`config.mk`:
```
export PLATFORM = ihp-sg13g2
export DESIGN_NAME = sync_frame_transmitter
export DESIGN_NICKNAME = d
export VERILOG_FILES = /design/src/rtl/sync_frame_transmitter.sv
export SDC_FILE = /design/constraint.sdc
export NUM_CORES = 1
export LEC_CHECK = 0
export ABC_AREA = 0
export BUFFER_PORTS_ARGS = -buffer_cell sg13g2_buf_2
export CAP_MARGIN = 40
export CORE_AREA = 24 24 99 102
export CTS_BUF_LIST = sg13g2_buf_4 sg13g2_buf_8
export DETAILED_ROUTE_END_ITERATION = 7
export DIE_AREA = 0 0 123 126
export PLACE_DENSITY_LB_ADDON = 0.1
export SETUP_SLACK_MARGIN = 0.05
export SLEW_MARGIN = 0
export SYNTH_ARGS = -nofsm -noshare
export SYNTH_HDL_FRONTEND = slang
export SYNTH_SLANG_ARGS = --single-unit
```
`constraint.sdc`:
```
create_clock -name clk -period 1.2 [get_ports clk]
set_clock_uncertainty 0.2 [all_clocks]
set_input_delay 0.06 -clock clk [delete_from_list [all_inputs] [get_ports clk]]
set_output_delay 0.06 -clock clk [all_outputs]
set_load 0.02 [all_outputs]
```
`src/rtl/sync_frame_transmitter.sv`:
```
`default_nettype none
// ============================================================================
// Module      : sync_frame_transmitter
// Description : Bit-serial framed transmitter. Each accepted word is sent as
//               sync pattern (MSB-first), data word (MSB-first), optional
//               even-parity bit, then GAP_LEN idle bits at logic 1. The stream
//               advances one bit per clock edge that has bit_en=1.
//               Optional feature macro: SYNC_TX_PARITY_EN (adds parity bit).
// Revision    : 1.0 - initial release
// ============================================================================
module sync_frame_transmitter #(
    parameter int                  SYNC_LEN     = 7,
    parameter logic [SYNC_LEN-1:0] SYNC_PATTERN = 7'b0110110,
    parameter int                  DATA_W       = 8,
    parameter int                  GAP_LEN      = 2
) (
    input  logic              clk,
    input  logic              reset_n,
    input  logic [DATA_W-1:0] tx_data,
    input  logic              tx_valid,
    output logic              tx_ready,
    input  logic              bit_en,
    output logic              out_bit,
    output logic              out_active,
    output logic              frame_done,
    output logic              busy
);

    // Counter covers the longest field; it only ever counts down to zero.
    localparam int MAX_SD  = (SYNC_LEN > DATA_W) ? SYNC_LEN : DATA_W;
    localparam int MAX_LEN = (MAX_SD > GAP_LEN) ? MAX_SD : GAP_LEN;
    localparam int CNT_W   = (MAX_LEN > 1) ? $clog2(MAX_LEN) : 1;

    localparam logic [CNT_W-1:0] C_SYNC_INIT = CNT_W'(SYNC_LEN - 1);
    localparam logic [CNT_W-1:0] C_DATA_INIT = CNT_W'(DATA_W - 1);
    localparam logic [CNT_W-1:0] C_GAP_INIT  = (GAP_LEN == 0) ? '0 : CNT_W'(GAP_LEN - 1);

    typedef enum logic [2:0] {
        S_IDLE   = 3'd0,
        S_SYNC   = 3'd1,
        S_DATA   = 3'd2,
        S_PARITY = 3'd3,
        S_GAP    = 3'd4
    } state_t;

    state_t              state_q, state_d;
    logic [CNT_W-1:0]    cnt_q, cnt_d;
    logic [DATA_W-1:0]   shift_q, shift_d;
    logic                out_bit_q, out_bit_d;
    logic                out_active_q, out_active_d;
    logic                frame_done_q, frame_done_d;
`ifdef SYNC_TX_PARITY_EN
    logic                parity_q, parity_d;
`endif

    logic                w_sync_bit;
    logic                w_last;

    // Next sync bit to present: pattern bit (cnt_q - 1), selected with a mask.
    assign w_sync_bit = |(SYNC_PATTERN & (SYNC_LEN'(1) << (cnt_q - CNT_W'(1))));

    assign tx_ready   = (state_q == S_IDLE);
    assign busy       = (state_q != S_IDLE);
    assign out_bit    = out_bit_q;
    assign out_active = out_active_q;
    assign frame_done = frame_done_q;

    // Next-state and output logic; everything holds unless accepting or bit_en.
    always_comb begin
        state_d      = state_q;
        cnt_d        = cnt_q;
        shift_d      = shift_q;
        out_bit_d    = out_bit_q;
        out_active_d = out_active_q;
        frame_done_d = 1'b0;
        w_last       = 1'b0;
`ifdef SYNC_TX_PARITY_EN
        parity_d     = parity_q;
`endif
        case (state_q)
            S_IDLE: begin
                if (tx_valid) begin
                    state_d      = S_SYNC;
                    shift_d      = tx_data;
                    out_bit_d    = SYNC_PATTERN[SYNC_LEN-1];
                    out_active_d = 1'b1;
                    cnt_d        = C_SYNC_INIT;
`ifdef SYNC_TX_PARITY_EN
                    parity_d     = ^tx_data;
`endif
                end
            end
            S_SYNC: begin
                if (bit_en) begin
                    if (cnt_q == '0) begin
                        state_d   = S_DATA;
                        out_bit_d = shift_q[DATA_W-1];
                        shift_d   = shift_q << 1;
                        cnt_d     = C_DATA_INIT;
                    end else begin
                        out_bit_d = w_sync_bit;
                        cnt_d     = cnt_q - CNT_W'(1);
                    end
                end
            end
            S_DATA: begin
                if (bit_en) begin
                    if (cnt_q == '0) begin
`ifdef SYNC_TX_PARITY_EN
                        state_d   = S_PARITY;
                        out_bit_d = parity_q;
`else
                        w_last    = 1'b1;
`endif
                    end else begin
                        out_bit_d = shift_q[DATA_W-1];
                        shift_d   = shift_q << 1;
                        cnt_d     = cnt_q - CNT_W'(1);
                    end
                end
            end
`ifdef SYNC_TX_PARITY_EN
            S_PARITY: begin
                if (bit_en) begin
                    w_last = 1'b1;
                end
            end
`endif
            S_GAP: begin
                if (bit_en) begin
                    if (cnt_q == '0) begin
                        state_d = S_IDLE;
                    end else begin
                        cnt_d = cnt_q - CNT_W'(1);
                    end
                end
            end
            default: begin
                state_d = S_IDLE;
            end
        endcase

        // Leaving the final data/parity bit: pulse done and drop to idle level.
        if (w_last) begin
            frame_done_d = 1'b1;
            out_bit_d    = 1'b1;
            out_active_d = 1'b0;
            cnt_d        = C_GAP_INIT;
            state_d      = (GAP_LEN == 0) ? S_IDLE : S_GAP;
        end
    end

    // State and output registers with asynchronous reset to idle.
    always_ff @(posedge clk or negedge reset_n) begin
        if (!reset_n) begin
            state_q      <= S_IDLE;
            cnt_q        <= '0;
            shift_q      <= '0;
            out_bit_q    <= 1'b1;
            out_active_q <= 1'b0;
            frame_done_q <= 1'b0;
`ifdef SYNC_TX_PARITY_EN
            parity_q     <= 1'b0;
`endif
        end else begin
            state_q      <= state_d;
            cnt_q        <= cnt_d;
            shift_q      <= shift_d;
            out_bit_q    <= out_bit_d;
            out_active_q <= out_active_d;
            frame_done_q <= frame_done_d;
`ifdef SYNC_TX_PARITY_EN
            parity_q     <= parity_d;
`endif
        end
    end

endmodule
`default_nettype wire
```
==> results of run 1 <==
## sequential cells by signal, indices dropped and copies added, names as in the netlist
signal and count:
cnt_q 3, shift_q 8, out_bit 1, out_active 1, frame_done 1, state_q 3
## kinds of logic after synthesis
group,count (synthesis),synth area share
xor gates and xnor gates,1,0.007874
muxes,18,0.1781
AOI/OAI and AO/OA,22,0.1309
buffers and inverters,13,0.06791
and+or+nand+nor,33,0.1634
DFF,17,0.4518
## power groups by stage
stage	Sequential, W	Clock (W)	Combinational, W
4_1_cts	0.00117	0.000312	0.00108
6_report	0.00117	0.000302	0.00111
5_1_grt	0.00119	0.000336	0.00122
3_5_place_dp	0.00118	0	0.000997
3_3_place_gp	0.00117	0	0.00100
2_1_floorplan	0.00117	0	0.000707
## through the flow
| stage | instances | total power, W | utilization |
|---|---|---|---|
| floorplan | 104 | 0.001874 | - |
| global placement | 136 | 0.002170 | 0.3931 |
| detailed placement | 136 | 0.002173 | 0.3931 |
| CTS | 160 | 0.002564 | 0.4555 |
| global route | 161 | 0.002743 | 0.4612 |
| finish | 161 | 0.002578 | 0.4612 |
## cells in the mapped netlist
cell,count,share of area
dfrbpq_1,17,0.45
mux2_1,17,0.17
inv_1,8,0.024
nor2_1,8,0.031
o21ai_1,7,0.034
a21oi_1,6,0.030
nand2_1,6,0.024
a221oi_1,5,0.039
a21o_1,4,0.028
buf_4,4,0.031
nor2b_1,4,0.020
nand2b_1,3,0.015
nand3_1,3,0.015
and2_1,2,0.0098
nand4_1,2,0.012
nor3_2,2,0.018
buf_8,1,0.013
mux2_2,1,0.011
nor2_2,1,0.0059
nor4_1,1,0.0059
or4_1,1,0.0079
xnor2_1,1,0.0079
## layout make-up
| class | instances | area share |
|---|---|---|
| multi-input cells | 74 | 0.3628 |
| clock buffers | 5 | 0.02926 |
| clock inverters | 3 | 0.006584 |
| flip-flops and latches | 17 | 0.3394 |
| repair buffers | 54 | 0.2429 |
| inverters | 8 | 0.01902 |
## repair_timing
item	CTS	global route
gates resized for setup	4	3
endpoints found under the hold margin	15	0
endpoints found under the setup margin	12	15
setup buffers	6	1
pin swaps	6	1
hold buffers	10	0
## worst paths after layout
path	from	end	slack, ps	cells past startpoint
setup / recovery	state_q[0]$_DFFE_PN0P_	shift_q[2]$_DFFE_PN0P_	50	5
hold / removal	tx_valid	state_q[0]$_DFFE_PN0P_	20	4
setup reg to reg	state_q[0]$_DFFE_PN0P_	shift_q[2]$_DFFE_PN0P_	50	5
hold reg to reg	shift_q[0]$_DFFE_PN0P_	shift_q[0]$_DFFE_PN0P_	110	2
max in group asynchronous	reset_n	frame_done$_DFF_PN0_	320	3
min in group asynchronous	reset_n	state_q[0]$_DFFE_PN0P_	280	2
## layer usage
| layer | global-route usage | vias up | part of all wire |
|---|---|---|---|
| Metal2 | 0.08604 | 415 | 0.56 |
| Metal1 | - | 494 | - |
| Metal5 | 0 | - | 0 |
| Metal3 | 0.05207 | 16 | 0.42 |
| Metal4 | 0 | 0 | 0.015 |
## critical path, stage by stage (launching register included)
cell and delay, ps:
dfrbpq_2 210, nand2b_1 100, or4_1 190, nand3_1 70, buf_8 100, mux2_1 160
==> results.cfg, run 1 <==
[placement]
dp_hpwl_mm = 2.711
portBuffers = 16
gp_congestion = 0.4778
dpl_cell_area_mm2 = 0.002114
pre_cts_ws_ps = 24.56

[power_and_ir_drop]
p_per_area_mw_per_mm2 = 1039
sw_frac_of_total = 0.2620
clockPowerShare = 0.117
p_comb_frac = 0.430
p_int_w = 0.001902
seq_power_share = 0.453
peakVddDrop_v = 0.006107
p_sw_w = 0.0006752
cellLeakagePower_nw = 194.5

[status]
status = finished, final reports clean

[clock_tree]
cts.path.max_buffers = 2
cts_buffers = 5
clk_pin_slew_worst_paths_ps = 40
htreeDepth = 2
cts_root_buf = buf_4
clk_latency_ps = 190
cts_tree = done
cts.sinks = 17

[cells_and_area]
multiInputGateArea_um2 = 899.9
drive_gt1_frac = 0.2671
final_common_cell = buf_1
nFillCells = 338
final_cell_mix = 19 x buf_1, 18 x buf_2, 17 x mux2_1, 12 x dfrbpq_1, 10 x dlygate4sd3_1
areaGrowthSynthToFinish_pct = 34.55
stdcell_area_mm2 = 0.002480
seq_area_um2 = 841.9
fin_nets = 172
n_antenna_cell = 0

[logic_synthesis]
ys_types = 22
ys_seq_elements = 17
avgSynthCellArea_um2 = 17.73
yosysSeqAreaShare = 0.4518
synthCells = 104
yosysWarnings = 1
synth_nets = 116
syn_area_mm2 = 0.001843

[timing]
drv_slew = 0
setup_slack_ps = 52.52
max_freq_ghz = 0.8715
max_slew_margin = 0.9410
holdWs_ps = 20.15
setup_tns_ps = 0
min_period_ps = 1147
setup_viol = 0
finalCritPeriodShare = 0.9562
drv_fanout = 0
worst_pin_slew_ps = 147.8
rsz0062_at_grt = yes
finalHoldViolCount = 0

[route]
drc = 0
routed_wl_mm = 3.581
drtPass1Iterations = 4
vias = 925
dr_wl_metal3_mm = 1.516
wl_metal4_um = 55
ant_nets = 0
wl_per_cell_um = 22.24
drt-initial-drc-count = 51
drt-metal2-wl_mm = 2.008
via_per_inst = 5.745

[critical_path]
required_ps = 1070
path_class = reg -> reg
crit_path_start_kind = flop
worstPathArrival_ps = 1020
crit_fanout = 8
endpoint_kind = flop

[floorplan]
die_h_um = 126
die_area_mm2 = 0.01550
die_w_um = 123
io-pin-count = 17
rows = 19
taps = 0
core_area_mm2 = 0.005378
initial_core_util = 0.3428

[run]
maxCapViolCount = 0

[grt]
grt_max_degree = 9
grt_pass1_vias = 982
grt_pass1_wl_mm = 5.788
grt_overflow_total = 0
antenna_found_initial = 0
grt_use_total = 0.03345

[hold_path]
hp-class = in -> reg
Note: power is estimated with default switching activity, not from simulation.
==> inputs of run 2 (changes only) <==
--- a/config.mk
+++ b/config.mk
@@ -13,8 +13,7 @@
 export DETAILED_ROUTE_END_ITERATION = 7
 export DIE_AREA = 0 0 123 126
 export PLACE_DENSITY_LB_ADDON = 0.1
-export SETUP_SLACK_MARGIN = 0.05
-export SLEW_MARGIN = 0
+export SETUP_SLACK_MARGIN = 0.3
 export SYNTH_ARGS = -nofsm -noshare
 export SYNTH_HDL_FRONTEND = slang
 export SYNTH_SLANG_ARGS = --single-unit
==> run 2 against run 1 <==
  * Non-clock buffer count up 8
  * Utilization is 1.4 points higher
  * Design area increased by 3.1%
  * Flip-flop and latch count unchanged
  * Via count up 1.7%
  * Power increased by 1.6%
  * Critical path type unchanged
==> results.cfg, run 2 (synthesis results as in run 1) <==
[status]
status = finished, final reports clean

[cells_and_area]
drive_gt1_frac = 0.2899
areaGrowthSynthToFinish_pct = 38.68
multiInputGateArea_um2 = 907.2
final_common_cell = buf_1
n_antenna_cell = 0
largest_reg_flops = 8
final_core_util = 0.4754
nFillCells = 333
stdcell_area_mm2 = 0.002556
top_regs = shift_q: 8 flops, cnt_q: 3 flops, state_q: 3 flops
instances_no_fill = 169
regMostFlops = shift_q
fin_nets = 180
final_cell_mix = 24 x buf_1, 22 x buf_2, 17 x mux2_1, 12 x dfrbpq_1, 10 x dlygate4sd3_1
seq_area_um2 = 841.9

[timing]
setup_viol = 0
drv_fanout = 0
finalCritPeriodShare = 0.9961
max_freq_ghz = 0.8366
max_slew_margin = 0.9140
worst_pin_slew_ps = 215.8
min_period_ps = 1195
holdWs_ps = 6.518
finalHoldViolCount = 0
drv_slew = 0
rsz0062_at_grt = yes

[floorplan]
die_w_um = 123
core_area_mm2 = 0.005378
die_area_mm2 = 0.01550
taps = 0
initial_core_util = 0.3428
io-pin-count = 17
rows = 19
die_h_um = 126

[clock_tree]
cts_tree = done
cts.path.max_buffers = 2
clk_pin_slew_worst_paths_ps = 40
cts_buffers = 5
cts.sinks = 17
cts_root_buf = buf_4
clk_latency_ps = 190
htreeDepth = 2

[grt]
grt_overflow_total = 0
antenna_found_initial = 0
grtUsagemetal4 = 0
grt_pass1_wl_mm = 5.968
use_metal2 = 0.08454
grt_use_total = 0.03448
grt-busiest-layer = Metal2
use_metal3 = 0.05681
grt_pass1_vias = 1027
grt_max_degree = 9

[route]
wl_metal4_um = 38
drt-metal2-wl_mm = 2.021
drt-initial-drc-count = 27
dr_wl_metal3_mm = 1.636
drtPass1Iterations = 4
wl_per_cell_um = 21.87
routed_wl_mm = 3.696
ant_nets = 0
drc = 0
via_per_inst = 5.568
vias = 941

[run]
maxCapViolCount = 0

[power_and_ir_drop]
peakVddDrop_v = 0.005149
cellLeakagePower_nw = 190.6
totalPowerFinal_w = 0.002619
p_per_area_mw_per_mm2 = 1025

[critical_path]
crit_path_start_kind = flop
path_class = reg -> reg
crit_fanout = 6
endpoint_kind = flop
required_ps = 1040
worstPathArrival_ps = 1040

[placement]
dp_hpwl_mm = 2.618
dpl_cell_area_mm2 = 0.002088
gp_congestion = 0.4782
portBuffers = 16
placedCellCount = 135

[hold_path]
hp-class = in -> reg
[run 2: cell count changes in the layout (fill, tap and decap cells not counted), sizes merged]
cell / before / now
buf: 49 / 57
[run 2: path summary, 6_finish.rpt]
path                                        start                     end  slack, ps  cells after the start
max                        state_q[0]$_DFFE_PN0P_    cnt_q[1]$_DFFE_PN0P_          5                      4
min                                      tx_valid  state_q[0]$_DFFE_PN0P_          7                      4
max reg2reg                state_q[0]$_DFFE_PN0P_    cnt_q[1]$_DFFE_PN0P_          5                      4
min reg2reg                shift_q[0]$_DFFE_PN0P_  shift_q[0]$_DFFE_PN0P_        100                      2
max in group asynchronous                 reset_n  shift_q[0]$_DFFE_PN0P_        410                      2
min in group asynchronous                 reset_n    cnt_q[2]$_DFFE_PN0P_         30                      2
[run 2: area by class of cell]
class                           count  share of cell area
Multi-Input combinational cell     74              0.3549
Sequential cell                    17              0.3293
Clock inverter                      3            0.006388
Inverter                            8             0.01916
Timing Repair Buffer               62              0.2619
Clock buffer                        5             0.02839
[run 2: metrics by stage]
step	TNS [ps]	setup slack, ps
5_1_grt	-498.3	-65.67
3_3_place_gp	-42.38	-16.36
3_5_place_dp	0	0.8198
4_1_cts	0	21.34
2_1_floorplan	0	65.31
6_report	0	4.640
[run 2: layer usage]
metal | vias up | part of all wire
Metal1 | 509 | -
Metal2 | 422 | 0.55
Metal3 | 10 | 0.44
Metal4 | 0 | 0.010
Metal5 | - | 0
[run 2: power breakdown]
group	total (W)	internal, W	switching (W)
sequential	0.00117	0.00108	0.0000878
clock	0.000300	0.000160	0.000139
combinational	0.00115	0.000689	0.000460
[run 2: critical path, cell delays in order (launching register included)]
cell	delay, ps
dfrbpq_2	230
mux2_1	180
mux2_1	140
a21o_1	170
a221oi_1	140
[run 2: repair_timing]
action                                 4_1_cts  5_1_grt
hold buffers                                10        0
resized for setup                           13        4
endpoints found under the hold margin       14        0
setup buffers                               12        4
pin swaps                                   11        5
setup endpoints to repair                   19       19
==> inputs of run 3 (changes only) <==
--- a/config.mk
+++ b/config.mk
@@ -9,7 +9,7 @@
 export BUFFER_PORTS_ARGS = -buffer_cell sg13g2_buf_2
 export CAP_MARGIN = 40
 export CORE_AREA = 24 24 99 102
-export CTS_BUF_LIST = sg13g2_buf_4 sg13g2_buf_8
+export CTS_BUF_LIST = sg13g2_buf_16
 export DETAILED_ROUTE_END_ITERATION = 7
 export DIE_AREA = 0 0 123 126
 export PLACE_DENSITY_LB_ADDON = 0.1
==> run 3 against run 2 <==
  * Combinational power up 11%
  * Clock power increased to 2.7 times the previous value
  * Count of clock-buffer cells in the layout did not move
  * Hold slack better by 3.8 ps
  * Final cell count shrank 5.3%
  * Flip-flop and latch count is the same
  * Non-clock buffer count shrank 9
  * Critical path type unchanged
==> results.cfg, run 3 (synthesis results as in run 1) <==
[grt]
grtUsagemetal4 = 0
grt_use_total = 0.03358
grt_max_degree = 9
grt_pass1_wl_mm = 5.824
use_metal3 = 0.05478
use_metal2 = 0.08303
grt_overflow_total = 0
grt-busiest-layer = Metal2
antenna_found_initial = 0
grt_pass1_vias = 983

[hold_path]
hp-class = in -> reg
holdPathStages = 3
whs_endpoint = shift_q[3]$_DFFE_PN0P_
hold_start = tx_data[3]

[cells_and_area]
drive_gt1_frac = 0.2875
top_regs = shift_q: 8 flops, cnt_q: 3 flops, state_q: 3 flops
largest_reg_flops = 8
final_common_cell = buf_1
nFillCells = 321
regMostFlops = shift_q
final_cell_mix = 21 x buf_1, 18 x buf_2, 17 x mux2_1, 12 x dfrbpq_1
instances_no_fill = 160
fin_nets = 171
areaGrowthSynthToFinish_pct = 45.87
n_antenna_cell = 0

[critical_path]
worstPathArrival_ps = 970
required_ps = 1000
path_class = reg -> reg
r2r_slack_ps = 30
reg2reg_to = cnt_q[2]$_DFFE_PN0P_
crit_fanout = 5
cp_cell_sequence = mux2_1 > mux2_1 > buf_1 > a221oi_1 > a221oi_1
r2r_start = state_q[0]$_DFFE_PN0P_
worst_path_largest_cell_delay_ps = 210
critPathSlowestCell = dfrbpq_2
reg2reg_depth = 5
endpoint_kind = flop
crit_path_start_kind = flop

[route]
drc = 0
wl_per_cell_um = 22.43
drt-initial-drc-count = 18
drtPass1Iterations = 5
routed_wl_mm = 3.588
vias = 881
via_per_inst = 5.506
ant_nets = 0

[timing]
holdWs_ps = 10.29
setup_tns_ps = 0
max_slew_margin = 0.9204
setup_viol = 0
drv_fanout = 0
drv_slew = 0
min_period_ps = 1170
max_freq_ghz = 0.8545
rsz0062_at_grt = yes
finalHoldViolCount = 0
worst_pin_slew_ps = 199.6
finalCritPeriodShare = 0.9752

[clock_tree]
htreeDepth = 2
cts.path.max_buffers = 2
cts_root_buf = buf_16
cts.sinks = 17
clk_pin_slew_worst_paths_ps = 20
cts_tree = done
clk_latency_ps = 130
cts_buffers = 5

[floorplan]
die_area_mm2 = 0.01550
die_h_um = 126
rows = 19
initial_core_util = 0.3428
die_w_um = 123
io-pin-count = 17
taps = 0
core_area_mm2 = 0.005378

[placement]
placedCellCount = 135
portBuffers = 16
dp_hpwl_mm = 2.618
gp_congestion = 0.4782

[power_and_ir_drop]
p_per_area_mw_per_mm2 = 1216
peakVddDrop_v = 0.007854
cellLeakagePower_nw = 189.3

[run]
maxCapViolCount = 0

[status]
status = finished, final reports clean
## run 3: layout make-up
type / count / area (um^2) / area share
clock buffer: 5 / 226.8 / 0.08435
clock inverter: 3 / 16.33 / 0.006073
inverter: 8 / 59.88 / 0.02227
multi-input combinational: 74 / 899.9 / 0.3347
sequential: 17 / 841.9 / 0.3131
timing repair buffer: 53 / 644.1 / 0.2395
## run 3: worst max-delay path by stage
stage | startpoint | to | slack (ps) | depth (start not counted)
floorplan | cnt_q[2]$_DFFE_PN0P_ | shift_q[1]$_DFFE_PN0P_ | 70 | 5
global placement | state_q[0]$_DFFE_PN0P_ | cnt_q[1]$_DFFE_PN0P_ | -20 | 5
detailed placement | state_q[0]$_DFFE_PN0P_ | cnt_q[0]$_DFFE_PN0P_ | 0.8 | 5
CTS | cnt_q[1]$_DFFE_PN0P_ | shift_q[7]$_DFFE_PN0P_ | 40 | 5
global route | cnt_q[2]$_DFFE_PN0P_ | cnt_q[2]$_DFFE_PN0P_ | -50 | 5
finish | state_q[0]$_DFFE_PN0P_ | cnt_q[2]$_DFFE_PN0P_ | 30 | 5
## run 3: layer usage
metal | wire, um | up-vias
Metal5 | 0 | -
Metal1 | - | 494
Metal4 | 37 | 0
Metal3 | 1522 | 8
Metal2 | 2029 | 379
## run 3: report_power, final
group	total, W	internal (W)	switching [W]
Sequential	0.00117	0.00109	0.0000849
Clock	0.000816	0.000613	0.000203
Combinational	0.00128	0.000804	0.000480
## run 3: stage by stage
| step | cell area [um^2] | util | total power (W) | setup slack [ps] |
|---|---|---|---|---|
| 3_5_place_dp | 2088 | 0.3883 | 0.002113 | 0.8198 |
| 6_report | 2689 | 0.5000 | 0.003270 | 29.77 |
| 3_3_place_gp | 2088 | 0.3883 | 0.002113 | -16.36 |
| 4_1_cts | 2544 | 0.4730 | 0.003099 | 42.80 |
| 5_1_grt | 2689 | 0.5000 | 0.003452 | -49.75 |
| 2_1_floorplan | 1867 | - | 0.001895 | 65.31 |
## run 3: timing repair
action / in CTS / in global routing
setup buffers: 9 / 3
endpoints found under the setup margin: 19 / 19
hold endpoints to repair: 9 / 0
hold buffers: 5 / 0
gates resized for setup: 4 / 12
pin swaps: 9 / 6
## run 3: worst max-delay path, delay by kind of cell (launching register included)
family                 cells  cell delay [ps]
AOI/OAI and AO/OA          2              230
muxes                      2              310
DFF                        1              210
buffers and inverters      1               90
